`src/rtl/hram_ca_sequencer.sv`:
```
// HyperRAM command/address sequencer: turns byte-addressed burst requests into
// 48-bit CA words, splitting linear bursts at aligned SPLIT_WORDS boundaries.
module hram_ca_sequencer #(
  parameter int ADDR_W      = 32,
  parameter int LEN_W       = 10,
  parameter int SPLIT_WORDS = 128
) (
  input  logic              clk,
  input  logic              rst,
  input  logic              req_valid,
  output logic              req_ready,
  input  logic [ADDR_W-1:0] req_addr,
  input  logic              req_write,
  input  logic              req_reg,
  input  logic              req_wrap,
  input  logic [LEN_W-1:0]  req_len,
  output logic              ca_valid,
  input  logic              ca_ready,
  output logic [47:0]       ca_word,
  output logic [LEN_W-1:0]  ca_len,
  output logic              ca_last,
  output logic              err
);

  localparam int WA = ADDR_W - 1;
  localparam int SB = $clog2(SPLIT_WORDS);

  typedef enum logic {IDLE, EMIT} state_t;

  state_t            state;
  logic [WA-1:0]     waddr;
  logic [LEN_W-1:0]  remaining;
  logic              is_write, is_reg, is_wrap;

  logic              unused_lsb;
  assign unused_lsb = req_addr[0];

  function automatic logic [47:0] make_ca(input logic wr, input logic rg,
                                          input logic wp, input logic [WA-1:0] wa);
    logic [31:0] w;
    w = 32'(wa);
    return {~wr, rg, ~wp, w[31:3], 13'd0, w[2:0]};
  endfunction

  // Linear segments stop at the next SPLIT_WORDS-aligned word address.
  function automatic logic [LEN_W-1:0] seg_len(input logic rg, input logic wp,
                                               input logic [WA-1:0] wa,
                                               input logic [LEN_W-1:0] rem);
    logic [LEN_W:0] room;
    room = (LEN_W+1)'(SPLIT_WORDS) - (LEN_W+1)'(wa[SB-1:0]);
    if (rg)
      return LEN_W'(1);
    else if (wp)
      return rem;
    else if ((LEN_W+1)'(rem) < room)
      return rem;
    else
      return room[LEN_W-1:0];
  endfunction

  logic [WA-1:0]    acc_wa, nxt_wa;
  logic [LEN_W-1:0] acc_seg, nxt_rem, nxt_seg;
  logic             acc_last, nxt_last;

  always_comb begin
    acc_wa   = req_addr[ADDR_W-1:1];
    acc_seg  = seg_len(req_reg, req_wrap, acc_wa, req_len);
    acc_last = req_reg | req_wrap | (acc_seg == req_len);
    nxt_wa   = waddr + WA'(ca_len);
    nxt_rem  = remaining - ca_len;
    nxt_seg  = seg_len(is_reg, is_wrap, nxt_wa, nxt_rem);
    nxt_last = (nxt_seg == nxt_rem);
  end

  always_ff @(posedge clk) begin
    if (rst) begin
      state     <= IDLE;
      waddr     <= '0;
      remaining <= '0;
      is_write  <= 1'b0;
      is_reg    <= 1'b0;
      is_wrap   <= 1'b0;
      req_ready <= 1'b0;
      ca_valid  <= 1'b0;
      ca_word   <= '0;
      ca_len    <= '0;
      ca_last   <= 1'b0;
      err       <= 1'b0;
    end else begin
      err <= 1'b0;
      case (state)
        IDLE: begin
          req_ready <= 1'b1;
          if (req_valid && req_ready) begin
            if (req_len == '0) begin
              err <= 1'b1;
            end else begin
              state     <= EMIT;
              req_ready <= 1'b0;
              waddr     <= acc_wa;
              remaining <= req_len;
              is_write  <= req_write;
              is_reg    <= req_reg;
              is_wrap   <= req_wrap;
              ca_valid  <= 1'b1;
              ca_word   <= make_ca(req_write, req_reg, req_wrap, acc_wa);
              ca_len    <= acc_seg;
              ca_last   <= acc_last;
            end
          end
        end
        EMIT: begin
          req_ready <= 1'b0;
          if (ca_valid && ca_ready) begin
            if (ca_last) begin
              state     <= IDLE;
              ca_valid  <= 1'b0;
              req_ready <= 1'b1;
            end else begin
              // Next segment goes out back-to-back with the handshake.
              waddr     <= nxt_wa;
              remaining <= nxt_rem;
              ca_word   <= make_ca(is_write, is_reg, is_wrap, nxt_wa);
              ca_len    <= nxt_seg;
              ca_last   <= nxt_last;
            end
          end
        end
        default: state <= IDLE;
      endcase
    end
  end

endmodule

```
`config.mk`:
```
export PLATFORM = ihp-sg13g2
export DESIGN_NAME = hram_ca_sequencer
export DESIGN_NICKNAME = d
export VERILOG_FILES = /design/src/rtl/hram_ca_sequencer.sv
export SDC_FILE = /design/constraint.sdc
export NUM_CORES = 1
export LEC_CHECK = 0
export BUFFER_PORTS_ARGS = -buffer_cell sg13g2_buf_4
export CORE_MARGIN = 20
export CORE_UTILIZATION = 30
export DETAILED_ROUTE_END_ITERATION = 16
export PLACE_DENSITY = 0.59
export SLEW_MARGIN = 0
export SYNTH_ARGS = -nofsm -noshare
export SYNTH_HDL_FRONTEND = slang
export SYNTH_SLANG_ARGS = --single-unit
export TNS_END_PERCENT = 10
```
`constraint.sdc`:
```
create_clock -name clk -period 2.2 [get_ports clk]
set_input_delay 0 -clock clk [delete_from_list [all_inputs] [get_ports clk]]
set_output_delay 0 -clock clk [all_outputs]
set_load 0.1 [all_outputs]
```
==> results.sh, run 1 <==
export IMPL_combPwrFrac_pct=43.6
export IMPL_drv_cap=0
export IMPL_yosysSeqAreaShare_pct=27.8
export IMPL_design_die_area_mm2=0.0532
export IMPL_synthSimpleGateAreaFrac_pct=30.4
export IMPL_htree_levels=4
export IMPL_synth_top_area_cell="dfrbpq_1"
export IMPL_hold_path_startpoint="req_addr[7]"
export IMPL_min_period_ps=2210
export IMPL_p_leak_uw=1.36
export IMPL_synth_compound_gate_area_share_pct=22.2
export IMPL_placed_cell_area_mm2=0.0131
export IMPL_cpMaxStageDelayCell="or4_1"
export IMPL_slew_headroom_pct=86.9
export IMPL_cp_max_fo=6
export IMPL_synth_xor_xnor_area_share_pct=5.45
export IMPL_status="finished, violations left"
export IMPL_critPathTopFamily="compound AO/OA/AOI/OAI gates"
export IMPL_power_switching_share_pct=34.5
export IMPL_fmax_mhz=452
export IMPL_antenna_cells=0
export IMPL_grt_pass1_vias=6861
export IMPL_overflow=0
export IMPL_synth_area_leaders="dfrbpq_1 (28%), o21ai_1 (6.6%), nor2_1 (5.3%)"
export IMPL_cp_required_ps=2380
export IMPL_drv_fanout=1
export IMPL_synth_yosys_warnings=1
export IMPL_dp_hpwl_um=24500
export IMPL_worst_setup_path_type="register to register"
export IMPL_grt_antenna_before_repair=0
export IMPL_nets=1216
export IMPL_synth_comb_area_leader="simple AND/OR/NAND/NOR gates"
export IMPL_synthMuxAreaShare_pct=3.99
export IMPL_violations="max-fanout violations, negative setup slack"
export IMPL_ys_flop_type="dfrbpq_1"
export IMPL_first_iter_violations=383
export IMPL_reg_top3="waddr: 30 flops, ca_len: 10 flops, remaining: 10 flops"
export IMPL_intPower_uw=3950
export IMPL_yosys_area_top_type_share_pct=27.8
export IMPL_drc=0
export IMPL_synthDistinctLibCells=37
export IMPL_largest_reg_flops=30
export IMPL_clock_path_buffers=2
export IMPL_pre_cts_ws_ps=8.23
export IMPL_drt_first_pass_iters=5
export IMPL_ant_nets=0
export IMPL_cp_num_buf_inv=5
export IMPL_clkPwrFrac_pct=27.0
export IMPL_die_h_um=231
export IMPL_crit_path_start_kind="register"
export IMPL_avgSynthCellArea_um2=12.7
export IMPL_power_switching_uw=2080
export IMPL_seq_power_share_pct=29.4
export IMPL_power_density_mw_per_mm2=405
export IMPL_critPathArrivalTime_ps=2390
export IMPL_grt_pass1_wl_um=46100
export IMPL_hold_viol_final=0
export IMPL_grtUsageTotal_pct=7.43
export IMPL_max_stage_delay_ps=220
export IMPL_cts_buffers=17
export IMPL_crit_chain="buf_8 -> buf_2 -> or4_1 -> a21oi_2 -> a21oi_1 -> a221oi_1 -> buf_2 -> mux2_1 -> nand4_1 -> and2_2 -> buf_1 -> a21o_1 -> buf_1 -> a21o_1 -> a21oi_1"
export IMPL_wl_um=31000
export IMPL_crit_start="ca_len[1]"
export IMPL_rows=49
export IMPL_cts_tree="built"
export IMPL_cts_root_buf="buf_8"
export IMPL_endpoint_kind="register"
export IMPL_clk_pin_slew_ps=30
export IMPL_ios=111
export IMPL_netlist_area_mm2=0.0109
export IMPL_hp_class="input pin to register"
export IMPL_drv_slew=0
export IMPL_top_register="waddr"
export IMPL_port_buffers=95
export IMPL_wl_per_cell_um=26.3
export IMPL_fin_skew_ps=5.60
export IMPL_final_area_mm2=0.0149
export IMPL_grt_max_degree=17
export IMPL_die_x_um=231
export IMPL_synthCells=860
export IMPL_clock_latency_ps=300
export IMPL_final_layout_size_suffix_gt1_share_pct=15.4
export IMPL_peakVddDrop_mv=5.70
export IMPL_tap_cells=0
export IMPL_avgViaCountPerCell=5.95
export IMPL_synth_seq_cells=62
export IMPL_tightest_slew_ps=329
export IMPL_setup_slack_ps=-11.0
export IMPL_setup_violations=4
export IMPL_finalCritPeriodShare_pct=100
export IMPL_synth_common_cells="nor2_1 (79), o21ai_1 (79), buf_1 (74)"
export IMPL_cts_sinks=62
export IMPL_vias=7013
export IMPL_gp_congestion=0.535
export IMPL_rsz0062_at_grt="true"
export IMPL_rr_startpoint="ca_len[1]"
export IMPL_start_util_pct=30.9
export IMPL_syn_to_final_growth_pct=36.6
export IMPL_core_area_mm2=0.0353
[cells by family (layout without fill, tap and decap cells)]
group,Yosys count,in the layout
xor gates and xnor gates,41,41
buffers and inverters,136,381
other,2,76
DFF,62,62
muxes,24,24
AOI/OAI and AO/OA,227,227
and+or+nand+nor,368,368
[stage by stage]
| stage | hold WS, ps | TNS, ps | cells | util [%] | power [µW] |
|---|---|---|---|---|---|
| floorplan | 106 | 0 | 934 | - | 3440 |
| global placement | 187 | 0 | 1081 | 37.1 | 4100 |
| detailed placement | 189 | 0 | 1081 | 37.1 | 4110 |
| CTS | 2.54 | 0 | 1142 | 40.9 | 5800 |
| global route | 8.98 | -989 | 1179 | 42.2 | 6330 |
| finish | 19.7 | -25.6 | 1179 | 42.2 | 6030 |
[power groups by stage]
stage | sequential (µW) | combinational (µW) | clock, µW
finish | 1770 | 2630 | 1630
detailed placement | 1780 | 2320 | 0
global placement | 1780 | 2320 | 0
floorplan | 2040 | 1400 | 0
CTS | 1770 | 2370 | 1660
global route | 1780 | 2820 | 1720
[tightest hold or removal path: stages]
cell and delay (ps):
buf_4 80, mux2_1 120, nor2_1 50, nor3_1 40
[repair_timing]
item / CTS / global route
pin swaps: 2 / 47
hold buffers: 30 / 0
setup buffers: 0 / 37
gates resized for setup: 1 / 32
endpoints found under the setup margin: 3 / 23
endpoints found under the hold margin: 34 / 0
[area by class of cell]
type	count	area, µm²
flip-flops and latches	62	3060
clock inverters	2	10.9
clock buffers	29	836
fillers	2268	20400
multi-input cells	660	6830
inverters	40	218
tie cells	76	552
repair buffers	310	3410
[placed cells by master, fill, tap and decap left out, types with 4 or more instances in the layout]
| cell | n |
|---|---|
| buf_16 | 16 |
| nand2b_1 | 27 |
| a21o_1 | 27 |
| nand4_1 | 16 |
| tielo | 14 |
| or3_1 | 4 |
| a22oi_1 | 19 |
| xor2_1 | 15 |
| nor4_1 | 9 |
| or4_1 | 4 |
| dfrbpq_1 | 51 |
| dfrbpq_2 | 11 |
| nor2b_1 | 15 |
| nor2b_2 | 4 |
| xnor2_1 | 26 |
| tiehi | 62 |
| nand3b_1 | 7 |
| inv_1 | 42 |
| a21oi_2 | 10 |
| and2_1 | 25 |
| nand2_1 | 64 |
| a221oi_1 | 35 |
| mux2_1 | 23 |
| nor2_1 | 79 |
| dlygate4sd3_1 | 30 |
| buf_8 | 10 |
| buf_1 | 167 |
| a21oi_1 | 57 |
| o21ai_1 | 79 |
| and4_1 | 7 |
| buf_4 | 97 |
| nor3_1 | 35 |
| buf_2 | 19 |
| or2_1 | 8 |
| nand3_1 | 40 |
| and3_1 | 10 |
[path summary, 6_finish.rpt]
| path | to | slack [ps] | cells after the start |
|---|---|---|---|
| setup / recovery | ca_len[3] | -10 | 15 |
| hold / removal | waddr[6] | 20 | 4 |
| setup reg to reg | ca_len[3] | -10 | 15 |
| hold reg to reg | is_write | 290 | 2 |
[metal layers]
metal / routed length (µm) / vias up / GRT usage (%)
Metal2: 16300 / 3250 / 18.5
Metal5: 19 / - / 0
Metal4: 1050 / 6 / 0
Metal3: 13700 / 161 / 11.9
Metal1: - / 3596 / -
No activity file was read; power rests on OpenSTA's default activity.
==> run 2: changes to the inputs <==
MAX_ROUTING_LAYER = Metal4   (was not set)
==> results.sh, run 2 (synthesized netlist as in run 1, its figures left out) <==
export IMPL_crit_path_start_kind="register"
export IMPL_max_stage_delay_ps=220
export IMPL_seq_power_share_pct=29.4
export IMPL_hold_viol_final=0
export IMPL_syn_to_final_growth_pct=36.6
export IMPL_hold_path_startpoint="req_addr[7]"
export IMPL_status="finished, violations left"
export IMPL_rsz0062_at_grt="true"
export IMPL_clk_pin_slew_ps=30
export IMPL_grt_max_degree=17
export IMPL_cp_max_fo=6
export IMPL_ios=111
export IMPL_tns_ps=0
export IMPL_tap_cells=0
export IMPL_critPathArrivalTime_ps=2380
export IMPL_tightest_slew_ps=324
export IMPL_die_h_um=231
export IMPL_r2r_cells=15
export IMPL_first_iter_violations=384
export IMPL_peakVddDrop_mv=5.70
export IMPL_finalCritPeriodShare_pct=99.8
export IMPL_grtUsageTotal_pct=10.3
export IMPL_fmax_mhz=455
export IMPL_ant_nets=0
export IMPL_gp_congestion=0.668
export IMPL_reg_top3="waddr: 30 flops, ca_len: 10 flops, remaining: 10 flops"
export IMPL_worst_setup_path_type="register to register"
export IMPL_clkPwrFrac_pct=27.1
export IMPL_cpMaxStageDelayCell="or4_1"
export IMPL_vias=7003
export IMPL_drv_fanout=1
export IMPL_violations="max-fanout violations"
export IMPL_endpoint_kind="register"
export IMPL_final_layout_size_suffix_gt1_share_pct=15.4
export IMPL_intPower_uw=3950
export IMPL_drt_first_pass_iters=4
export IMPL_cpMostUsedCell="a21oi_2"
export IMPL_drv_slew=0
export IMPL_rows=49
export IMPL_grt_pass1_wl_um=46100
export IMPL_cts_tree="built"
export IMPL_combPwrFrac_pct=43.6
export IMPL_setup_violations=0
export IMPL_clock_path_buffers=2
export IMPL_whs_path_depth=4
export IMPL_power_density_mw_per_mm2=405
export IMPL_min_period_ps=2200
export IMPL_overflow=0
export IMPL_cts_buffers=17
export IMPL_port_buffers=95
export IMPL_route_layer_metal2_wl_um=16600
export IMPL_largest_reg_flops=30
export IMPL_power_switching_uw=2080
export IMPL_top_register="waddr"
export IMPL_wl_metal3_um=13700
export IMPL_final_cell_mix="buf_1 (167), buf_4 (97), nor2_1 (79), o21ai_1 (79), nand2_1 (64)"
export IMPL_htree_levels=4
export IMPL_power_switching_share_pct=34.5
export IMPL_antenna_cells=0
export IMPL_drc=0
export IMPL_wl_um=31100
export IMPL_crit_chain="buf_8 -> buf_2 -> or4_1 -> a21oi_2 -> a21oi_1 -> a221oi_1 -> buf_2 -> mux2_1 -> nand4_1 -> and2_2 -> buf_1 -> a21oi_2 -> buf_8 -> mux2_1 -> a21oi_2"
export IMPL_slew_headroom_pct=87.1
export IMPL_fin_skew_ps=3.64
export IMPL_wl_per_cell_um=26.3
export IMPL_crit_start="ca_len[1]"
export IMPL_hp_class="input pin to register"
export IMPL_design_die_area_mm2=0.0532
export IMPL_dp_hpwl_um=24500
export IMPL_final_common_cell="buf_1"
export IMPL_grt_pass1_vias=6898
export IMPL_avgViaCountPerCell=5.94
export IMPL_highest_layer="Metal4"
export IMPL_p_leak_uw=1.36
export IMPL_holdWs_ps=18.0
export IMPL_nets=1216
export IMPL_cp_required_ps=2380
export IMPL_rr_startpoint="ca_len[1]"
export IMPL_route_metal4_wl_um=808
export IMPL_core_area_mm2=0.0353
export IMPL_die_x_um=231
export IMPL_clock_latency_ps=300
export IMPL_cts_sinks=62
export IMPL_cts_root_buf="buf_8"
export IMPL_start_util_pct=30.9
export IMPL_grt_antenna_before_repair=0
export IMPL_drv_cap=0
-- run 2: cell counts in the layout (fill, tap and decap cells not counted) --
Identical to the previous run, type by type.
-- run 2: area by class of cell --
cell class / instances / area, µm²
Timing Repair Buffer: 310 / 3410
Clock inverter: 2 / 10.9
Clock buffer: 29 / 836
Multi-Input combinational cell: 660 / 6830
Inverter: 40 / 218
Tie cell: 76 / 552
Sequential cell: 62 / 3060
Fill cell: 2268 / 20400
-- run 2: worst paths after layout --
check                    to  slack, ps
setup / recovery  ca_len[6]          4
hold / removal     waddr[6]         20
setup reg to reg  ca_len[6]          4
hold reg to reg    is_write        290
-- run 2: power groups by stage --
stage	clock [µW]	combinational, µW	sequential (µW)
after global routing	1720	2820	1780
final	1630	2630	1770
after CTS	1660	2370	1770
after detailed placement	0	2320	1780
after global placement	0	2320	1780
after floorplan	0	1400	2040
-- run 2: what timing repair did --
item                                   CTS  global route
setup buffers                            0            37
setup endpoints to repair                3            23
gates resized for setup                  1            32
endpoints found under the hold margin   34             0
pin swaps                                2            47
hold buffers                            30             0
-- run 2: critical path, delay by kind of cell (launching register included) --
| family | cells | cell delay [ps] |
|---|---|---|
| compound gates | 5 | 550 |
| buf+inv | 5 | 490 |
| flops | 1 | 200 |
| mux | 2 | 300 |
| simple gates | 3 | 530 |
-- run 2: layer usage --
metal | track usage (%) | vias up
Metal5 | - | -
Metal4 | 0 | 0
Metal3 | 11.9 | 147
Metal2 | 18.5 | 3257
Metal1 | - | 3599
-- run 2: per-stage QoR --
stage / utilization (%) / std cells / total power, µW / cell area [µm²] / setup slack [ps]
after floorplan: - / 934 / 3440 / 11500 / 5.52
after global placement: 37.1 / 1081 / 4100 / 13100 / 50.2
after detailed placement: 37.1 / 1081 / 4110 / 13100 / 8.23
after CTS: 40.9 / 1142 / 5800 / 14400 / 8.02
after global routing: 42.2 / 1179 / 6330 / 14900 / -122
final: 42.2 / 1179 / 6030 / 14900 / 4.44
==> run 3: changes to the inputs <==
SKIP_CTS_REPAIR_TIMING = 1   (was not set)
clock period = 2.4 ns   (was 2.2 ns; I/O delays follow)
==> results.sh, run 3 (synthesized netlist as in run 1, its figures left out) <==
export IMPL_status="finished, violations left"
export IMPL_violations="negative hold slack, max-fanout violations"
export IMPL_dp_hpwl_um=23400
export IMPL_endpoint_kind="register"
export IMPL_slew_headroom_pct=84.3
export IMPL_tap_cells=0
export IMPL_reg_top3="waddr: 30 flops, ca_len: 10 flops, remaining: 10 flops"
export IMPL_cts_root_buf="buf_8"
export IMPL_grt_pass1_vias=6606
export IMPL_hp_class="input pin to register"
export IMPL_grt_max_degree=17
export IMPL_die_h_um=231
export IMPL_die_x_um=231
export IMPL_clk_pin_slew_ps=30
export IMPL_drc=0
export IMPL_core_area_mm2=0.0353
export IMPL_ios=111
export IMPL_cts_buffers=17
export IMPL_setup_violations=0
export IMPL_ant_nets=0
export IMPL_drt_first_pass_iters=5
export IMPL_drv_slew=0
export IMPL_nets=1126
export IMPL_grt_antenna_before_repair=0
export IMPL_power_uw=5090
export IMPL_peakVddDrop_mv=13.8
export IMPL_rows=49
export IMPL_clock_latency_ps=300
export IMPL_fin_skew_ps=9.11
export IMPL_wl_per_cell_um=27.1
export IMPL_final_layout_size_suffix_gt1_share_pct=13.2
export IMPL_port_buffers=95
export IMPL_critPathArrivalTime_ps=2440
export IMPL_final_common_cell="buf_4"
export IMPL_hold_viol_final=2
export IMPL_cts_tree="built"
export IMPL_crit_path_start_kind="register"
export IMPL_power_density_mw_per_mm2=366
export IMPL_avgViaCountPerCell=6.10
export IMPL_holdWs_ps=-7.34
export IMPL_antenna_cells=0
export IMPL_cp_max_fo=6
export IMPL_design_die_area_mm2=0.0532
export IMPL_top_register="waddr"
export IMPL_cp_required_ps=2560
export IMPL_syn_to_final_growth_pct=27.5
export IMPL_drv_fanout=1
export IMPL_grtUsageTotal_pct=9.99
export IMPL_finalCritPeriodShare_pct=95.1
export IMPL_clock_path_buffers=2
export IMPL_min_period_ps=2280
export IMPL_htree_levels=4
export IMPL_placed_cell_area_mm2=0.0127
export IMPL_tightest_slew_ps=393
export IMPL_worst_setup_path_type="register to register"
export IMPL_wl_um=29200
export IMPL_start_util_pct=30.9
export IMPL_vias=6567
export IMPL_p_leak_uw=1.41
export IMPL_tns_ps=0
export IMPL_final_cell_mix="buf_4 (97), buf_1 (87), nor2_1 (79), o21ai_1 (79), nand2_1 (64)"
export IMPL_fmax_mhz=438
export IMPL_largest_reg_flops=30
export IMPL_setup_slack_ps=119
export IMPL_overflow=0
export IMPL_grt_pass1_wl_um=44500
export IMPL_first_iter_violations=310
export IMPL_drv_cap=0
export IMPL_final_area_mm2=0.0139
export IMPL_gp_congestion=0.676
export IMPL_cts_sinks=62
export IMPL_pre_cts_ws_ps=86.9
-- run 3: worst max-delay path, cell delays in order (launching register included) --
cell and delay [ps]:
dfrbpq_1 210, a22oi_1 120, o21ai_1 180, nand4_1 70
nand4_1 230, o21ai_1 190, nand3_1 210, a221oi_1 310
buf_1 150, nor4_1 70, buf_1 140, nand3_1 70
o21ai_1 50, a221oi_1 140
-- run 3: final timing paths --
kind | to | slack (ps) | start | cells after the start
max | waddr[25] | 120 | waddr[1] | 13
min | waddr[16] | -7 | req_addr[17] | 4
max reg2reg | waddr[25] | 120 | waddr[1] | 13
min reg2reg | ca_word[45] | 300 | ca_word[45] | 2
-- run 3: final cells by class --
cell class / instances / area, µm²
sequential: 62 / 3040
multi-input combinational: 660 / 6780
inverter: 40 / 218
timing repair buffer: 220 / 2570
clock buffer: 17 / 749
tie: 76 / 552
clock inverter: 2 / 10.9
fill: 2288 / 21400
-- run 3: per-stage QoR --
stage / std cells / util, % / hold slack, ps
5_1_grt: 1077 / 39.4 / 1.34
2_1_floorplan: 934 / - / 106
6_report: 1077 / 39.4 / -7.34
3_5_place_dp: 1026 / 35.9 / 179
3_3_place_gp: 1026 / 35.9 / 180
4_1_cts: 1045 / 38.0 / -152
-- run 3: routing by layer --
layer	global-route usage [%]	wire length, µm	vias to the layer above	part of all wire (%)
Metal5	-	0	-	0
Metal3	11.8	13000	151	44
Metal1	-	-	3406	-
Metal2	17.5	15400	3010	53
Metal4	0.171	874	0	3.0
-- run 3: power breakdown --
group,internal (µW),switching (µW)
clock,999,418
sequential,1540,86.8
combinational,798,1250
total,3330,1760
